**src/rtl/writeback_stage.sv**
```systemverilog
// MEM/WB pipeline stage: registers the instruction, formats load data and drives write/retire strobes.
// Optional retire counter on instret_o is built only when WB_RETIRE_CNT_EN is defined.
module writeback_stage #(
   parameter int DWIDTH   = 32,
   parameter int AWIDTH   = 32,
   parameter int CNTWIDTH = 64
) (
   input  logic                clk,
   input  logic                reset,
   input  logic                valid_i,
   input  logic [AWIDTH-1:0]   pc_i,
   input  logic [DWIDTH-1:0]   alu_res_i,
   input  logic [DWIDTH-1:0]   memory_data_i,
   input  logic [1:0]          wbsel_i,
   input  logic [2:0]          funct3_i,
   input  logic [4:0]          rd_i,
   input  logic                regwen_i,
   input  logic                stall_i,
   input  logic                flush_i,
   output logic                valid_o,
   output logic [AWIDTH-1:0]   pc_o,
   output logic [4:0]          rd_o,
   output logic [DWIDTH-1:0]   writeback_data_o,
   output logic                regwen_o,
   output logic                retire_o,
   output logic [CNTWIDTH-1:0] instret_o
);

   logic [7:0]        ld_byte;
   logic [15:0]       ld_half;
   logic [DWIDTH-1:0] ld_data;
   logic [DWIDTH-1:0] wd_next;
   logic [AWIDTH-1:0] pc_plus4;

   logic              valid_q;
   logic              fresh_q;
   logic              regwen_q;
   logic [AWIDTH-1:0] pc_q;
   logic [4:0]        rd_q;
   logic [DWIDTH-1:0] wd_q;

   always_comb begin
      ld_byte = memory_data_i[7:0];
      case (alu_res_i[1:0])
         2'd1:    ld_byte = memory_data_i[15:8];
         2'd2:    ld_byte = memory_data_i[23:16];
         2'd3:    ld_byte = memory_data_i[31:24];
         default: ld_byte = memory_data_i[7:0];
      endcase
      ld_half = alu_res_i[1] ? memory_data_i[31:16] : memory_data_i[15:0];
   end

   always_comb begin
      ld_data = memory_data_i;
      case (funct3_i)
         3'b000:  ld_data = {{(DWIDTH-8){ld_byte[7]}}, ld_byte};
         3'b100:  ld_data = {{(DWIDTH-8){1'b0}}, ld_byte};
         3'b001:  ld_data = {{(DWIDTH-16){ld_half[15]}}, ld_half};
         3'b101:  ld_data = {{(DWIDTH-16){1'b0}}, ld_half};
         default: ld_data = memory_data_i;
      endcase
   end

   // Write data is resolved before the stage register so outputs come straight from flops.
   always_comb begin
      pc_plus4 = pc_i + AWIDTH'(4);
      wd_next  = alu_res_i;
      case (wbsel_i)
         2'b01:   wd_next = ld_data;
         2'b10:   wd_next = DWIDTH'(pc_plus4);
         default: wd_next = alu_res_i;
      endcase
   end

   // fresh_q marks the first cycle an instruction sits here, so a held instruction acts only once.
   always_ff @(posedge clk) begin
      if (reset) begin
         valid_q  <= 1'b0;
         fresh_q  <= 1'b0;
         regwen_q <= 1'b0;
         pc_q     <= '0;
         rd_q     <= '0;
         wd_q     <= '0;
      end else if (flush_i) begin
         valid_q <= 1'b0;
         fresh_q <= 1'b0;
      end else if (stall_i) begin
         fresh_q <= 1'b0;
      end else begin
         valid_q  <= valid_i;
         fresh_q  <= 1'b1;
         regwen_q <= regwen_i;
         pc_q     <= pc_i;
         rd_q     <= rd_i;
         wd_q     <= wd_next;
      end
   end

   assign valid_o          = valid_q;
   assign pc_o             = pc_q;
   assign rd_o             = rd_q;
   assign writeback_data_o = wd_q;
   assign retire_o         = valid_q & fresh_q;
   assign regwen_o         = valid_q & fresh_q & regwen_q & (rd_q != 5'd0);

`ifdef WB_RETIRE_CNT_EN
   logic [CNTWIDTH-1:0] instret_q;

   always_ff @(posedge clk) begin
      if (reset)
         instret_q <= '0;
      else if (retire_o)
         instret_q <= instret_q + CNTWIDTH'(1);
   end

   assign instret_o = instret_q;
`else
   assign instret_o = '0;
`endif

endmodule

```
**config.mk**
```make
export PLATFORM = asap7
export DESIGN_NAME = writeback_stage
export DESIGN_NICKNAME = d
export VERILOG_FILES = /design/src/rtl/writeback_stage.sv
export SDC_FILE = /design/constraint.sdc
export NUM_CORES = 1
export LEC_CHECK = 0
export ABC_AREA = 0
export BUFFER_PORTS_ARGS = -buffer_cell BUFx2_ASAP7_75t_R
export CORE_ASPECT_RATIO = 0.9
export CORE_UTILIZATION = 46
export CORNER = BC
export DETAILED_ROUTE_END_ITERATION = 6
export MAX_ROUTING_LAYER = M5
export PLACE_DENSITY = 0.83
export RECOVER_POWER = 50
export SETUP_SLACK_MARGIN = 30.0
export SLEW_MARGIN = 20
export SYNTH_ARGS = -nofsm -noshare
export SYNTH_HDL_FRONTEND = slang
export SYNTH_SLANG_ARGS = --single-unit
```
**constraint.sdc**
```tcl
# times in ps, capacitances in fF
create_clock -name clk -period 190 [get_ports clk]
set_input_delay 38 -clock clk [delete_from_list [all_inputs] [get_ports clk]]
set_output_delay 38 -clock clk [all_outputs]
set_load 1 [all_outputs]
```
### Word level (Yosys, flattened, before mapping)

Index checks and enable logic that the tools add are counted.
W data, S select, Z words.

| storage, ports and cells | value |
|---|---|
| flip-flop bits (word level) | 72 |
| input port bits | 112 |
| output and inout bits | 136 |
| logic and storage cells | 29 |

| cells by class | value |
|---|---|
| add/sub/neg operators | 1 |
| eq/ne operators | 8 |
| multiplexer cells | 5 |
| bitwise operators | 5 |
| reduce and logical (&&, ||, !) cells | 4 |

Operators with widths:

| kind | count |
|---|---|
| $pmux W32 S4 | 1 |
| $pmux W32 S2 | 1 |
| $add A32 B3 Y32 const B | 1 |
| $pmux W8 S3 | 1 |
| $mux W16 | 1 |
| $eq A2 B2 Y1 const B | 3 |
| $eq A3 B3 Y1 const B | 2 |
| $reduce_bool A5 Y1 | 1 |
| $eq A2 B1 Y1 const B | 2 |
| $and A1 B1 Y1 | 3 |
| $eq A3 B1 Y1 const B | 1 |
| $logic_not A3 Y1 | 1 |
| $not A1 Y1 | 2 |
| $reduce_and A2 Y1 | 1 |
| $reduce_or A2 Y1 | 1 |
| $mux W1 | 1 |

### Depth between registers and ports, before layout

Gate-level depths: netlist of the first run.

| logic depth | value |
|---|---|
| depth in word-level cells | 4 |
| depth in mapped cells | 7 |
| mapped depth without buffers | 5 |

### Worst setup path after synthesis of the first run

Ideal clock, no wire load.

| timing | value |
|---|---|
| kind | input to register |
| start point | in funct3_i[0] |
| end point | reg wd_q[16], in the netlist writeback_data_o[16] |
| setup time | 15.1 ps |
| data arrival time | 179.5 ps |
| required time | 174.9 ps |
| path slack | -4.7 ps |
| stages on the path | 7 |
| path buffers | 2 |
| cell sequence | BUFx2 -> NOR2x1 -> AND3x1 -> AO32x1 -> BUFx3 -> OA21x2 -> OA31x2 |

| on the way | value |
|---|---|
| longest elaborated chain between the ends | 3 |
| elaborated cells between the ends (all ways) | 6 |
| those cells by class | 3 x eq/ne; 2 x mux; 1 x reduce/logical |

Ends and longest elaborated chain:

| item | line | text |
|---|---|---|
| from (decl) | 15 | `input logic [2:0] funct3_i,` |
| $eq A3 B3 Y1 (tied with other cells) | 55 | `case (funct3_i)` |
| $pmux W32 S4 * | 55 |  |
| $pmux W32 S2 * | 68 | `case (wbsel_i)` |
| to (signal assigned) | 95 | `wd_q <= wd_next;` |
| to (decl) | 40 | `logic [DWIDTH-1:0] wd_q;` |

Mark *: on every way between the ends. The rest lies on a longest branch, timed or not.
A chain may end at the register's enable or synchronous reset.

### Worst setup path in the final report of the first run

| timing | value |
|---|---|
| start point | reg rd_q[3], in the netlist rd_o[3] |
| end point | out regwen_o |

| on the way | value |
|---|---|
| longest elaborated chain between the ends | 2 |

Ends and longest elaborated chain:

| item | line | text |
|---|---|---|
| from (decl) | 39 | `logic [4:0] rd_q;` |
| from (signal assigned) | 94 | `rd_q <= rd_i;` |
| $reduce_bool A5 Y1 | 104 | `assign regwen_o = valid_q & fresh_q & regwen_q & (rd_q != 5'd0);` |
| $and A1 B1 Y1 | 104 |  |
| to (decl) | 24 | `output logic regwen_o,` |

Every way passes these cells.

==> results by group, run 1 <==
Hold path
  • Classification of the worst-slack hold path: in2reg

Setup path
  • CP Max Fanout: 2
  • Crit path kind: reg2out
  • CP arrival: around 150 ps
  • CP endpoint kind: output pin
  • Required time of the worst setup path: 152 ps
  • Crit path launch type: register

Timing
  • Min Hold Slack: around 9.5 ps
  • Slew headroom: between 60% and 70%
  • RSZ-0062 raised after global routing: yes
  • Worst Tran Pin Value: between 100 and 150 ps
  • Clk_skew: 0 ps
  • Fin. Hold Viols: 0
  • Fin crit share: 98.7%
  • Tmin final: between 150 and 200 ps
  • Slew Viols, Final: 0
  • Max Fclk: about 5300 MHz
  • Final setup fails: 0

GRT
  • Total Routing Usage GR: approximately 15%
  • Global-route wire length before repair: approximately 3400 um
  • Largest net degree at the start of global routing: 47
  • GRT overflow: 0
  • Vias in the first global route: 6581

Synth
  • Post-synth top flop: DFFHQNx1
  • Cell Area, Synth: between 80 and 90 sq um
  • Post-synth ARST share: 0%
  • #FFs+latches synth: just over 70
  • Syn_area_per_cell: 0.119 sq um
  • Synth unique cells: 40
  • Post-Syn Instances: 687
  • Register area share after synthesis: between 20% and 30%
  • Synth Warn #: 1

Clock network
  • Htree depth: 3
  • CTS Sinks: just over 70
  • TritonCTS buffer count: 9
  • TritonCTS clock tree: done
  • Clock transition at the registers of the reported paths: ~18 ps
  • Clock network latency to the later pin of the worst-skew pair: around 47 ps
  • Hold_buf cts: 0
  • Clk root buf: BUFx4
  • Bufs on Longest Clock Path: 2

Detailed routing
  • Vias per cell: ~7
  • Final wirelength: between 2000 and 2500 um
  • Routed wl M4: about 300 um
  • Drt wl/cell: 2.22 um
  • Post-DRT Antenna Nets: 0
  • Routed M3 length: around 1000 um
  • Routed length on M2: about 820 um
  • DRC violations left: 0
  • Initial drt markers: about 270
  • TritonRoute pass-1 iters: 4
  • Vias: between 7000 and 8000

Cells and area
  • Synth-to-Final Area Change: 25.4%
  • Commonest non-fill, non-tap cells in the layout: 190 x BUFx2, 91 x INVx1, 80 x BUFx3
  • Finished Core Util: between 50 and 60%
  • Antenna Cells: 0
  • Fill count: a little under 1000
  • Non-Filler Instances: a little over 1000
  • Commonest non-fill, non-tap cell in the layout: BUFx2
  • Nets@finish: a little over 1000
  • Proportion of layout cells with a drive suffix above 1: between 50% and 60%

Power
  • Sw Pwr: between 400 and 500 uW
  • Internal: roughly 1.1 mW
  • Combinational Power Share: between 30% and 40%
  • Clk pwr share: between 20 and 30%
  • Power share of the sequential group: between 40% and 50%
  • VDD IR max: slightly above 0.005 V
  • Switch share: between 30 and 40%
  • Cell Pwr Density: 15300 mW/mm^2
  • Lkg Pwr: just over 60 nW

Placement
  • Port Buffer Count: about 180
  • Number of placed instances, taps included: ~1000
  • RePlAce Congestion: slightly below 0.7
  • Hpwl dp: around 1900 um

Floorplan
  • Initial core utilization: 47.0%
  • Chip width: ~16 um
  • Top-Level Pins: about 250
  • Core ar.: 174 sq um
  • Die area: between 200 and 250 sq um
  • Rows: between 40 and 50
  • Vert. Die Dim: 14.7 um

Job
  • # Max-Cap Violations: 0

Run status
  • Outcome: finished, final reports clean
-- final cells by class --
class,instances,area (sq um),area share [%]
Clock buffer,15,1.76,1.72
Clock inverter,1,0.0729,0.0709
Inverter,97,4.33,4.21
Multi-Input combinational cell,407,48.6,47.3
Sequential cell,72,21.0,20.4
Tap cell,92,2.68,2.61
Tie cell,64,2.80,2.72
Timing Repair Buffer,274,21.6,21.0
-- worst max-delay path, stage by stage, from the launching register on --
cell and delay [ps]:
DFFHQNx1 39, AND5x1 22, OR4x1 23, INVx1 7, BUFx3 12
-- stage by stage --
step | area (sq um) | power [mW] | TNS (ps) | worst slack [ps]
2_1_floorplan | 86.2 | 1.00 | 0 | 1.14
3_3_place_gp | 101 | 1.15 | -389 | -25.4
3_5_place_dp | 101 | 1.15 | -436 | -27.5
4_1_cts | 103 | 1.58 | 0 | 1.82
5_1_grt | 103 | 1.62 | -3.55 | -3.55
6_report | 103 | 1.58 | 0 | 2.50
-- path summary, 6_finish.rpt --
kind                        start              endpoint  slack (ps)  cells after the start
min                      regwen_i              regwen_q           9                      2
min reg2reg   writeback_data_o[4]   writeback_data_o[4]          43                      1
max                       rd_o[3]              regwen_o           3                      4
max reg2reg  writeback_data_o[27]  writeback_data_o[27]          68                      4
-- layer usage --
layer / vias to the layer above / global-route usage, % / share of wire (%)
M2: 3679 / 26.6 / 36
M6: 0 / - / 0
M1: 2718 / - / -
M7: - / - / 0
M5: 0 / 4.47 / 6.5
M3: 599 / 21.2 / 44
M4: 153 / 3.68 / 13
-- cell usage after synthesis, types with 2 or more instances --
library cell	instances	area, sq um
XOR2x1	4	0.700
AND4x2	6	0.700
AO221x2	2	0.321
DFFHQNx1	72	21.0
BUFx2	102	7.44
BUFx6f	2	0.292
OA211x2	49	5.72
AO22x1	6	0.787
BUFx3	4	0.350
AND3x1	26	2.27
NAND3x1	5	0.802
AND5x2	4	1.17
OA31x2	31	6.78
OA22x2	2	0.292
AND5x1	9	1.05
OAI22x1	4	0.583
INVx1	97	4.24
NOR2x1	11	0.962
XNOR2x2	6	0.962
OA21x2	19	1.94
OR2x2	3	0.262
OA221x2	2	0.467
NAND2x1	54	4.72
AOI221x1	4	0.816
AO221x1	22	3.21
AND2x2	55	4.81
AO21x1	36	3.15
XOR2x2	12	1.92
AOI21x1	21	2.45
OR3x1	3	0.262
AND4x1	5	0.510
-- power groups by stage --
stage          registers [mW]  logic, mW  clock network (mW)
2_1_floorplan           0.666      0.337                   0
3_3_place_gp            0.671      0.478                   0
3_5_place_dp            0.672      0.481                   0
4_1_cts                 0.651      0.490               0.435
5_1_grt                 0.652      0.512               0.454
6_report                0.651      0.491               0.434
-- repair_timing --
item                       4_1_cts  5_1_grt
pin swaps                        3        2
gates resized for setup          2       12
setup buffers                    9        5
setup endpoints to repair        6       15
hold endpoints to repair         0        0
cloned                           0        0
-- flip-flops by register name, indices dropped and copies added (netlist names) --
signal,cells
writeback_data_o,32
regwen_q,1
fresh_q,1
valid_o,1
rd_o,5
pc_o,32
-- cells by family after synthesis --
| group | count (synthesis) | share of synthesized area [%] |
|---|---|---|
| buffers and inverters | 207 | 15.3 |
| and+or+nand+nor | 183 | 21.7 |
| DFF | 72 | 25.6 |
| xor gates and xnor gates | 22 | 4.37 |
| other | 1 | 0.0533 |
| AOI/OAI and AO/OA | 202 | 33.0 |
(Power assumes the default switching activity.)
==> run 2: changes to the inputs <==
CORE_UTILIZATION = 40   (was 46)
PLACE_DENSITY = 0.74   (was 0.83)
==> results by group, run 2 (synthesis gave the netlist of run 1 again) <==
Hold path
  • Hold Startpoint: rd_i[1]
  • Classification of the worst-slack hold path: in2reg

Floorplan
  • Chip width: 17.1 um (+6.3%)
  • Core ar.: 203 sq um (+17%)
  • Top-Level Pins: 248 (unchanged)
  • Die area: 266 sq um (+13%)
  • Initial core utilization: 40.3% (-6.7 points)
  • Rows: 50 (+8.7%)
  • Vert. Die Dim: 15.6 um (+6.3%)

Cells and area
  • Antenna Cells: 0 (unchanged)
  • Synth-to-Final Area Change: 26.4%
  • Proportion of layout cells with a drive suffix above 1: 53.0% (+0.10 points)
  • Commonest non-fill, non-tap cell in the layout: BUFx2
  • Commonest non-fill, non-tap cells in the layout: 184 x BUFx2, 89 x INVx1, 80 x BUFx3
  • Final instance area: 104 sq um (+0.78%)
  • Nets@finish: 1041 (+0.39%)
  • Fill count: 1124 (+14%)

Clock network
  • TritonCTS buffer count: 9 (unchanged)
  • Clk root buf: BUFx4
  • Clock network latency to the later pin of the worst-skew pair: 47 ps (about the same)
  • CTS Sinks: 72 (unchanged)
  • Hold_buf cts: 0 (unchanged)
  • Bufs on Longest Clock Path: 2 (unchanged)
  • Htree depth: 3 (unchanged)
  • Clock transition at the registers of the reported paths: 17 ps (about the same)
  • TritonCTS clock tree: done

Timing
  • Worst Tran Pin Value: 102 ps (+1.21 ps)
  • Slew Viols, Final: 0 (unchanged)
  • Slew headroom: 68.0% (-0.38 points)
  • Clk_skew: 0 ps (unchanged)
  • Final setup fails: 0 (unchanged)
  • Tmin final: 187 ps (-0.572 ps)
  • Max Fclk: 5350 MHz (+0.31%)
  • RSZ-0062 raised after global routing: yes
  • Fin crit share: 98.4% (-0.30 points)
  • Fin. Hold Viols: 0 (unchanged)

Placement
  • RePlAce Congestion: 0.658 (-2.3%)
  • Placed inst area: 102 sq um (+0.98%)
  • Port Buffer Count: 183 (unchanged)
  • Hpwl dp: 1910 um (+2.2%)

Detailed routing
  • Initial drt markers: 149 (-45%)
  • DRC violations left: 0 (unchanged)
  • Final wirelength: 2350 um (+3.3%)
  • Drt wl/cell: 2.27 um (+2.3%)
  • Vias: 7014 (-1.9%)
  • Post-DRT Antenna Nets: 0 (unchanged)
  • TritonRoute pass-1 iters: 4 (unchanged)
  • Vias per cell: 6.80 (-2.8%)

GRT
  • Total Routing Usage GR: 13.5% (-1.4 points)
  • GRT overflow: 0 (unchanged)
  • Global-route wire length before repair: 3460 um (+1.5%)
  • Vias in the first global route: 6468 (-1.7%)
  • Largest net degree at the start of global routing: 36 (-23%)

Setup path
  • Reg-to-reg setup timing slack: 68 ps (about the same)
  • Crit path launch type: register
  • CP endpoint kind: output pin
  • CP arrival: 149 ps (about the same)
  • Beginning of the critical path: rd_o[1]
  • CP Max Fanout: 2 (unchanged)
  • Crit path kind: reg2out
  • Critical R2R Launch: writeback_data_o[27]
  • Required time of the worst setup path: 152 ps (about the same)

Power
  • VDD IR max: 0.00461 V (-8.6%)
  • Lkg Pwr: 63.5 nW (+2.5%)
  • Power share of the sequential group: 41.3% (about the same)
  • Switch share: 30.6% (+0.61 points)
  • Combinational Power Share: 32.2% (+1.0 points)
  • Clk pwr share: 26.5% (-1.0 points)
  • Sw Pwr: 482 uW (+1.9%)
  • Overall Power: 1.57 mW (-0.15%)
  • Cell Pwr Density: 15200 mW/mm^2 (-0.93%)
  • Internal: 1.09 mW (-1.0%)

Run status
  • Outcome: finished, final reports clean

Job
  • # Max-Cap Violations: 0 (unchanged)
-- run 2: cell types whose count changed in the layout (fill, tap and decap cells not counted) --
cell	previous run	this run
NAND2x1	54	53
INVx1	91	89
INVx3	1	2
INVx4	0	1
BUFx24	0	1
BUFx2	190	184
BUFx4f	2	1
NAND2x2	0	1
AND5x1	8	11
INVx2	6	7
BUFx6f	6	13
AND5x2	5	2
-- run 2: power groups by stage --
stage | combinational, mW | clock, mW | sequential [mW]
floorplan | 0.337 | 0 | 0.666
global placement | 0.489 | 0 | 0.671
detailed placement | 0.491 | 0 | 0.671
CTS | 0.501 | 0.421 | 0.650
global route | 0.529 | 0.435 | 0.652
finish | 0.506 | 0.417 | 0.650
-- run 2: layout make-up --
cell class / count / area (sq um) / share of cell area (%)
clock buffer: 12 / 1.50 / 1.45
clock inverter: 2 / 0.146 / 0.141
inverter: 97 / 4.39 / 4.23
multi-input combinational: 407 / 48.2 / 46.5
sequential: 72 / 21.0 / 20.3
tap: 100 / 2.92 / 2.81
tie: 64 / 2.80 / 2.70
timing repair buffer: 278 / 22.7 / 21.9
-- run 2: final timing paths --
path              cells past startpoint              endpoint
setup reg to reg                      4  writeback_data_o[27]
hold reg to reg                       1   writeback_data_o[2]
setup / recovery                      4              regwen_o
hold / removal                        2               rd_o[1]
-- run 2: metrics by stage --
| step | hold slack (ps) | TNS [ps] | util, % | setup slack (ps) | cells |
|---|---|---|---|---|---|
| floorplan | 40.7 | 0 | - | 1.14 | 750 |
| global placement | 42.7 | -337 | 50.0 | -21.1 | 1004 |
| detailed placement | 42.2 | -389 | 50.0 | -23.3 | 1004 |
| global route | 6.62 | -3.56 | 51.0 | -3.56 | 1032 |
| finish | 9.42 | 0 | 51.0 | 3.08 | 1032 |
| CTS | 7.57 | -0.443 | 51.2 | -0.443 | 1025 |
-- run 2: repair_timing --
item | in CTS | in global routing
resized for setup | 13 | 5
endpoints found under the setup margin | 3 | 10
pin swaps | 2 | 1
endpoints found under the hold margin | 0 | 0
setup buffers | 7 | 7
-- run 2: critical path, cell delays in order, from the launching register on --
cell and delay [ps]:
DFFHQNx1 41, AND5x1 30, OR4x1 12, INVx1 6
BUFx3 12
-- run 2: per-layer routing --
layer	track usage, %	up-vias	wire (um)
M4	3.96	153	294
M7	-	-	0
M1	-	2727	-
M5	3.93	0	139
M3	18.6	568	1010
M2	24.5	3566	900
M6	-	0	0
==> run 3: changes to the inputs <==
--- a/config.mk
+++ b/config.mk
@@ -11,7 +11,8 @@
 export CORE_UTILIZATION = 40
 export CORNER = BC
+export CTS_CLUSTER_DIAMETER = 40
 export DETAILED_ROUTE_END_ITERATION = 6
 export MAX_ROUTING_LAYER = M5
-export PLACE_DENSITY = 0.74
+export PLACE_DENSITY = 0.72
 export RECOVER_POWER = 50
 export SETUP_SLACK_MARGIN = 30.0
==> constraint.sdc (replaced) <==
# times in ps, capacitances in fF
create_clock -name clk -period 175 [get_ports clk]
set_input_delay 8.75 -clock clk [delete_from_list [all_inputs] [get_ports clk]]
set_output_delay 8.75 -clock clk [all_outputs]
set_load 1 [all_outputs]
==> results by group, run 3 (synthesis gave the netlist of run 1 again) <==
Timing
  • Worst Tran Pin Value: 93.3 ps (-9.03 ps)
  • Fin. Hold Viols: 0 (unchanged)
  • Clk_skew: 0 ps (unchanged)
  • Tmin final: between 150 and 200 ps
  • Max Fclk: 6230 MHz
  • Slew headroom: 70.8% (+2.8 points)
  • RSZ-0062 raised after global routing: yes
  • Fin crit share: 91.7%
  • Final setup fails: 0 (unchanged)
  • Slew Viols, Final: 0 (unchanged)
  • Final worst slack: 14.5 ps (+11.4 ps)

Run status
  • Outcome: finished, final reports clean

Detailed routing
  • Drt wl/cell: 2.20 um (-3.1%)
  • Routed wl M4: 315 um (+7.1%)
  • TritonRoute pass-1 iters: 4 (unchanged)
  • Initial drt markers: 195 (+31%)
  • Routed length on M2: 920 um (+2.2%)
  • Routed M3 length: 1070 um (+5.6%)
  • Final wirelength: 2450 um (+4.2%)
  • DRC violations left: 0 (unchanged)
  • Post-DRT Antenna Nets: 0 (unchanged)
  • Vias per cell: 6.74 (-0.85%)
  • Vias: 7473 (+6.5%)

Setup path
  • CP arrival: 152 ps (+3 ps)
  • Reg-to-reg setup timing slack: 52 ps (-16 ps)
  • Crit path launch type: register
  • CP Max Fanout: 2 (unchanged)
  • Crit path kind: reg2out
  • Critical path cell sequence: AND5x1 -> OR4x1 -> INVx1 -> BUFx3
  • Required time of the worst setup path: 166 ps (+14 ps)
  • CP endpoint kind: output pin
  • Critical path's slowest cell: DFFHQNx1
  • Slowest stage delay, CP: 40 ps (about the same)

Clock network
  • TritonCTS buffer count: 9 (unchanged)
  • Clock network latency to the later pin of the worst-skew pair: 48 ps (about the same)
  • Clock transition at the registers of the reported paths: 17 ps (about the same)
  • Htree depth: 3 (unchanged)
  • Clk root buf: BUFx4
  • TritonCTS clock tree: done
  • Bufs on Longest Clock Path: 2 (unchanged)
  • CTS Sinks: 72 (unchanged)

Cells and area
  • Non-Filler Instances: 1109 (+7.5%)
  • Proportion of layout cells with a drive suffix above 1: 56.3% (+3.3 points)
  • Synth-to-Final Area Change: 32.6%
  • Area of the multi-input gates: 48.9 sq um (+1.6%)
  • Commonest non-fill, non-tap cell in the layout: BUFx2
  • Fill count: 1084 (-3.6%)
  • Antenna Cells: 0 (unchanged)
  • Commonest non-fill, non-tap cells in the layout: 294 x BUFx2, 96 x INVx1, 72 x DFFHQNx1
  • Register Area: 21.0 sq um (unchanged)
  • Final instance area: 109 sq um (+4.9%)
  • Nets@finish: 1117 (+7.3%)

Power
  • Cell Pwr Density: 16000 mW/mm^2 (+5.6%)
  • Overall Power: 1.74 mW (+11%)
  • Lkg Pwr: 64.7 nW (+1.9%)
  • VDD IR max: 0.00591 V (+28%)

GRT
  • Global-route wire length before repair: 3610 um (+4.3%)
  • Largest net degree at the start of global routing: 31 (-14%)
  • GRT overflow: 0 (unchanged)
  • Vias in the first global route: 6914 (+6.9%)
  • Total Routing Usage GR: 14.0% (+0.57 points)

Floorplan
  • Top-Level Pins: 248 (unchanged)
  • Initial core utilization: 40.3% (unchanged)
  • Rows: 50 (unchanged)
  • Die area: 266 sq um (unchanged)
  • Core ar.: 203 sq um (unchanged)
  • Chip width: 17.1 um (unchanged)
  • Vert. Die Dim: 15.6 um (unchanged)

Placement
  • Hpwl dp: 1890 um (-0.95%)
  • Number of placed instances, taps included: 985 (-1.9%)
  • Pre-CTS WS: -10.4 ps (+12.9 ps)
  • Placed inst area: 99.3 sq um (-2.3%)
  • Port Buffer Count: 183 (unchanged)
  • RePlAce Congestion: 0.667 (+1.4%)

Hold path
  • Classification of the worst-slack hold path: in2reg

Job
  • # Max-Cap Violations: 0 (unchanged)
-- run 3: changes by cell type in the layout (fill, tap and decap cells not counted), moves of 2 or more --
cell    change
BUFx6f      -6
BUFx3      -25
INVx2       -6
INVx1       +7
AND5x2      +4
BUFx2     +110
AND5x1      -4
INVx3       -2
-- run 3: power by group --
group	leakage (nW)	switching (mW)	internal [mW]	total [mW]
Clock	1.40	0.232	0.232	0.464
Combinational	51.6	0.266	0.307	0.573
Sequential	11.6	0.0346	0.672	0.707
-- run 3: layer usage --
| layer | vias up | global-route usage, % | share of wire (%) |
|---|---|---|---|
| M2 | 3818 | 25.2 | 38 |
| M4 | 143 | 4.21 | 13 |
| M6 | 0 | - | 0 |
| M5 | 0 | 3.67 | 5.6 |
| M3 | 633 | 19.9 | 44 |
| M1 | 2879 | - | - |
| M7 | - | - | 0 |
-- run 3: final timing paths --
kind,startpoint,endpoint,cells past startpoint
worst min-delay path,alu_res_i[9],writeback_data_o[9],3
worst min register to register,writeback_data_o[21],writeback_data_o[21],2
worst max register to register,writeback_data_o[27],writeback_data_o[27],4
worst max-delay path,rd_o[2],regwen_o,4
-- run 3: layout make-up --
type                            instances  share of cell area, %
Clock buffer                           14                   1.51
Clock inverter                          1                 0.0938
Inverter                               97                   3.91
Multi-Input combinational cell        407                   45.0
Sequential cell                        72                   19.3
Tap cell                              100                   2.68
Tie cell                               64                   2.57
Timing Repair Buffer                  354                   24.9
-- run 3: timing repair --
item | 4_1_cts | 5_1_grt
hold endpoints to repair | 67 | 6
setup buffers | 5 | 3
setup endpoints to repair | 1 | 2
hold buffers | 95 | 6
gates resized for setup | 1 | 0
pin swaps | 2 | 3
-- run 3: worst max-delay path: cells and delay by family (launching register included) --
| kind | cells | cell delay, ps |
|---|---|---|
| buffers and inverters | 2 | 19 |
| DFF | 1 | 40 |
| and+or+nand+nor | 2 | 44 |
-- run 3: per-stage QoR --
step | hold slack (ps) | util (%) | setup TNS [ps]
final | 1.19 | 53.5 | 0
after detailed placement | 31.4 | 48.8 | -62.8
after global placement | 31.3 | 48.8 | -41.5
after CTS | 0.338 | 53.3 | 0
after floorplan | 19.5 | - | 0
after global routing | 0.0928 | 53.5 | 0
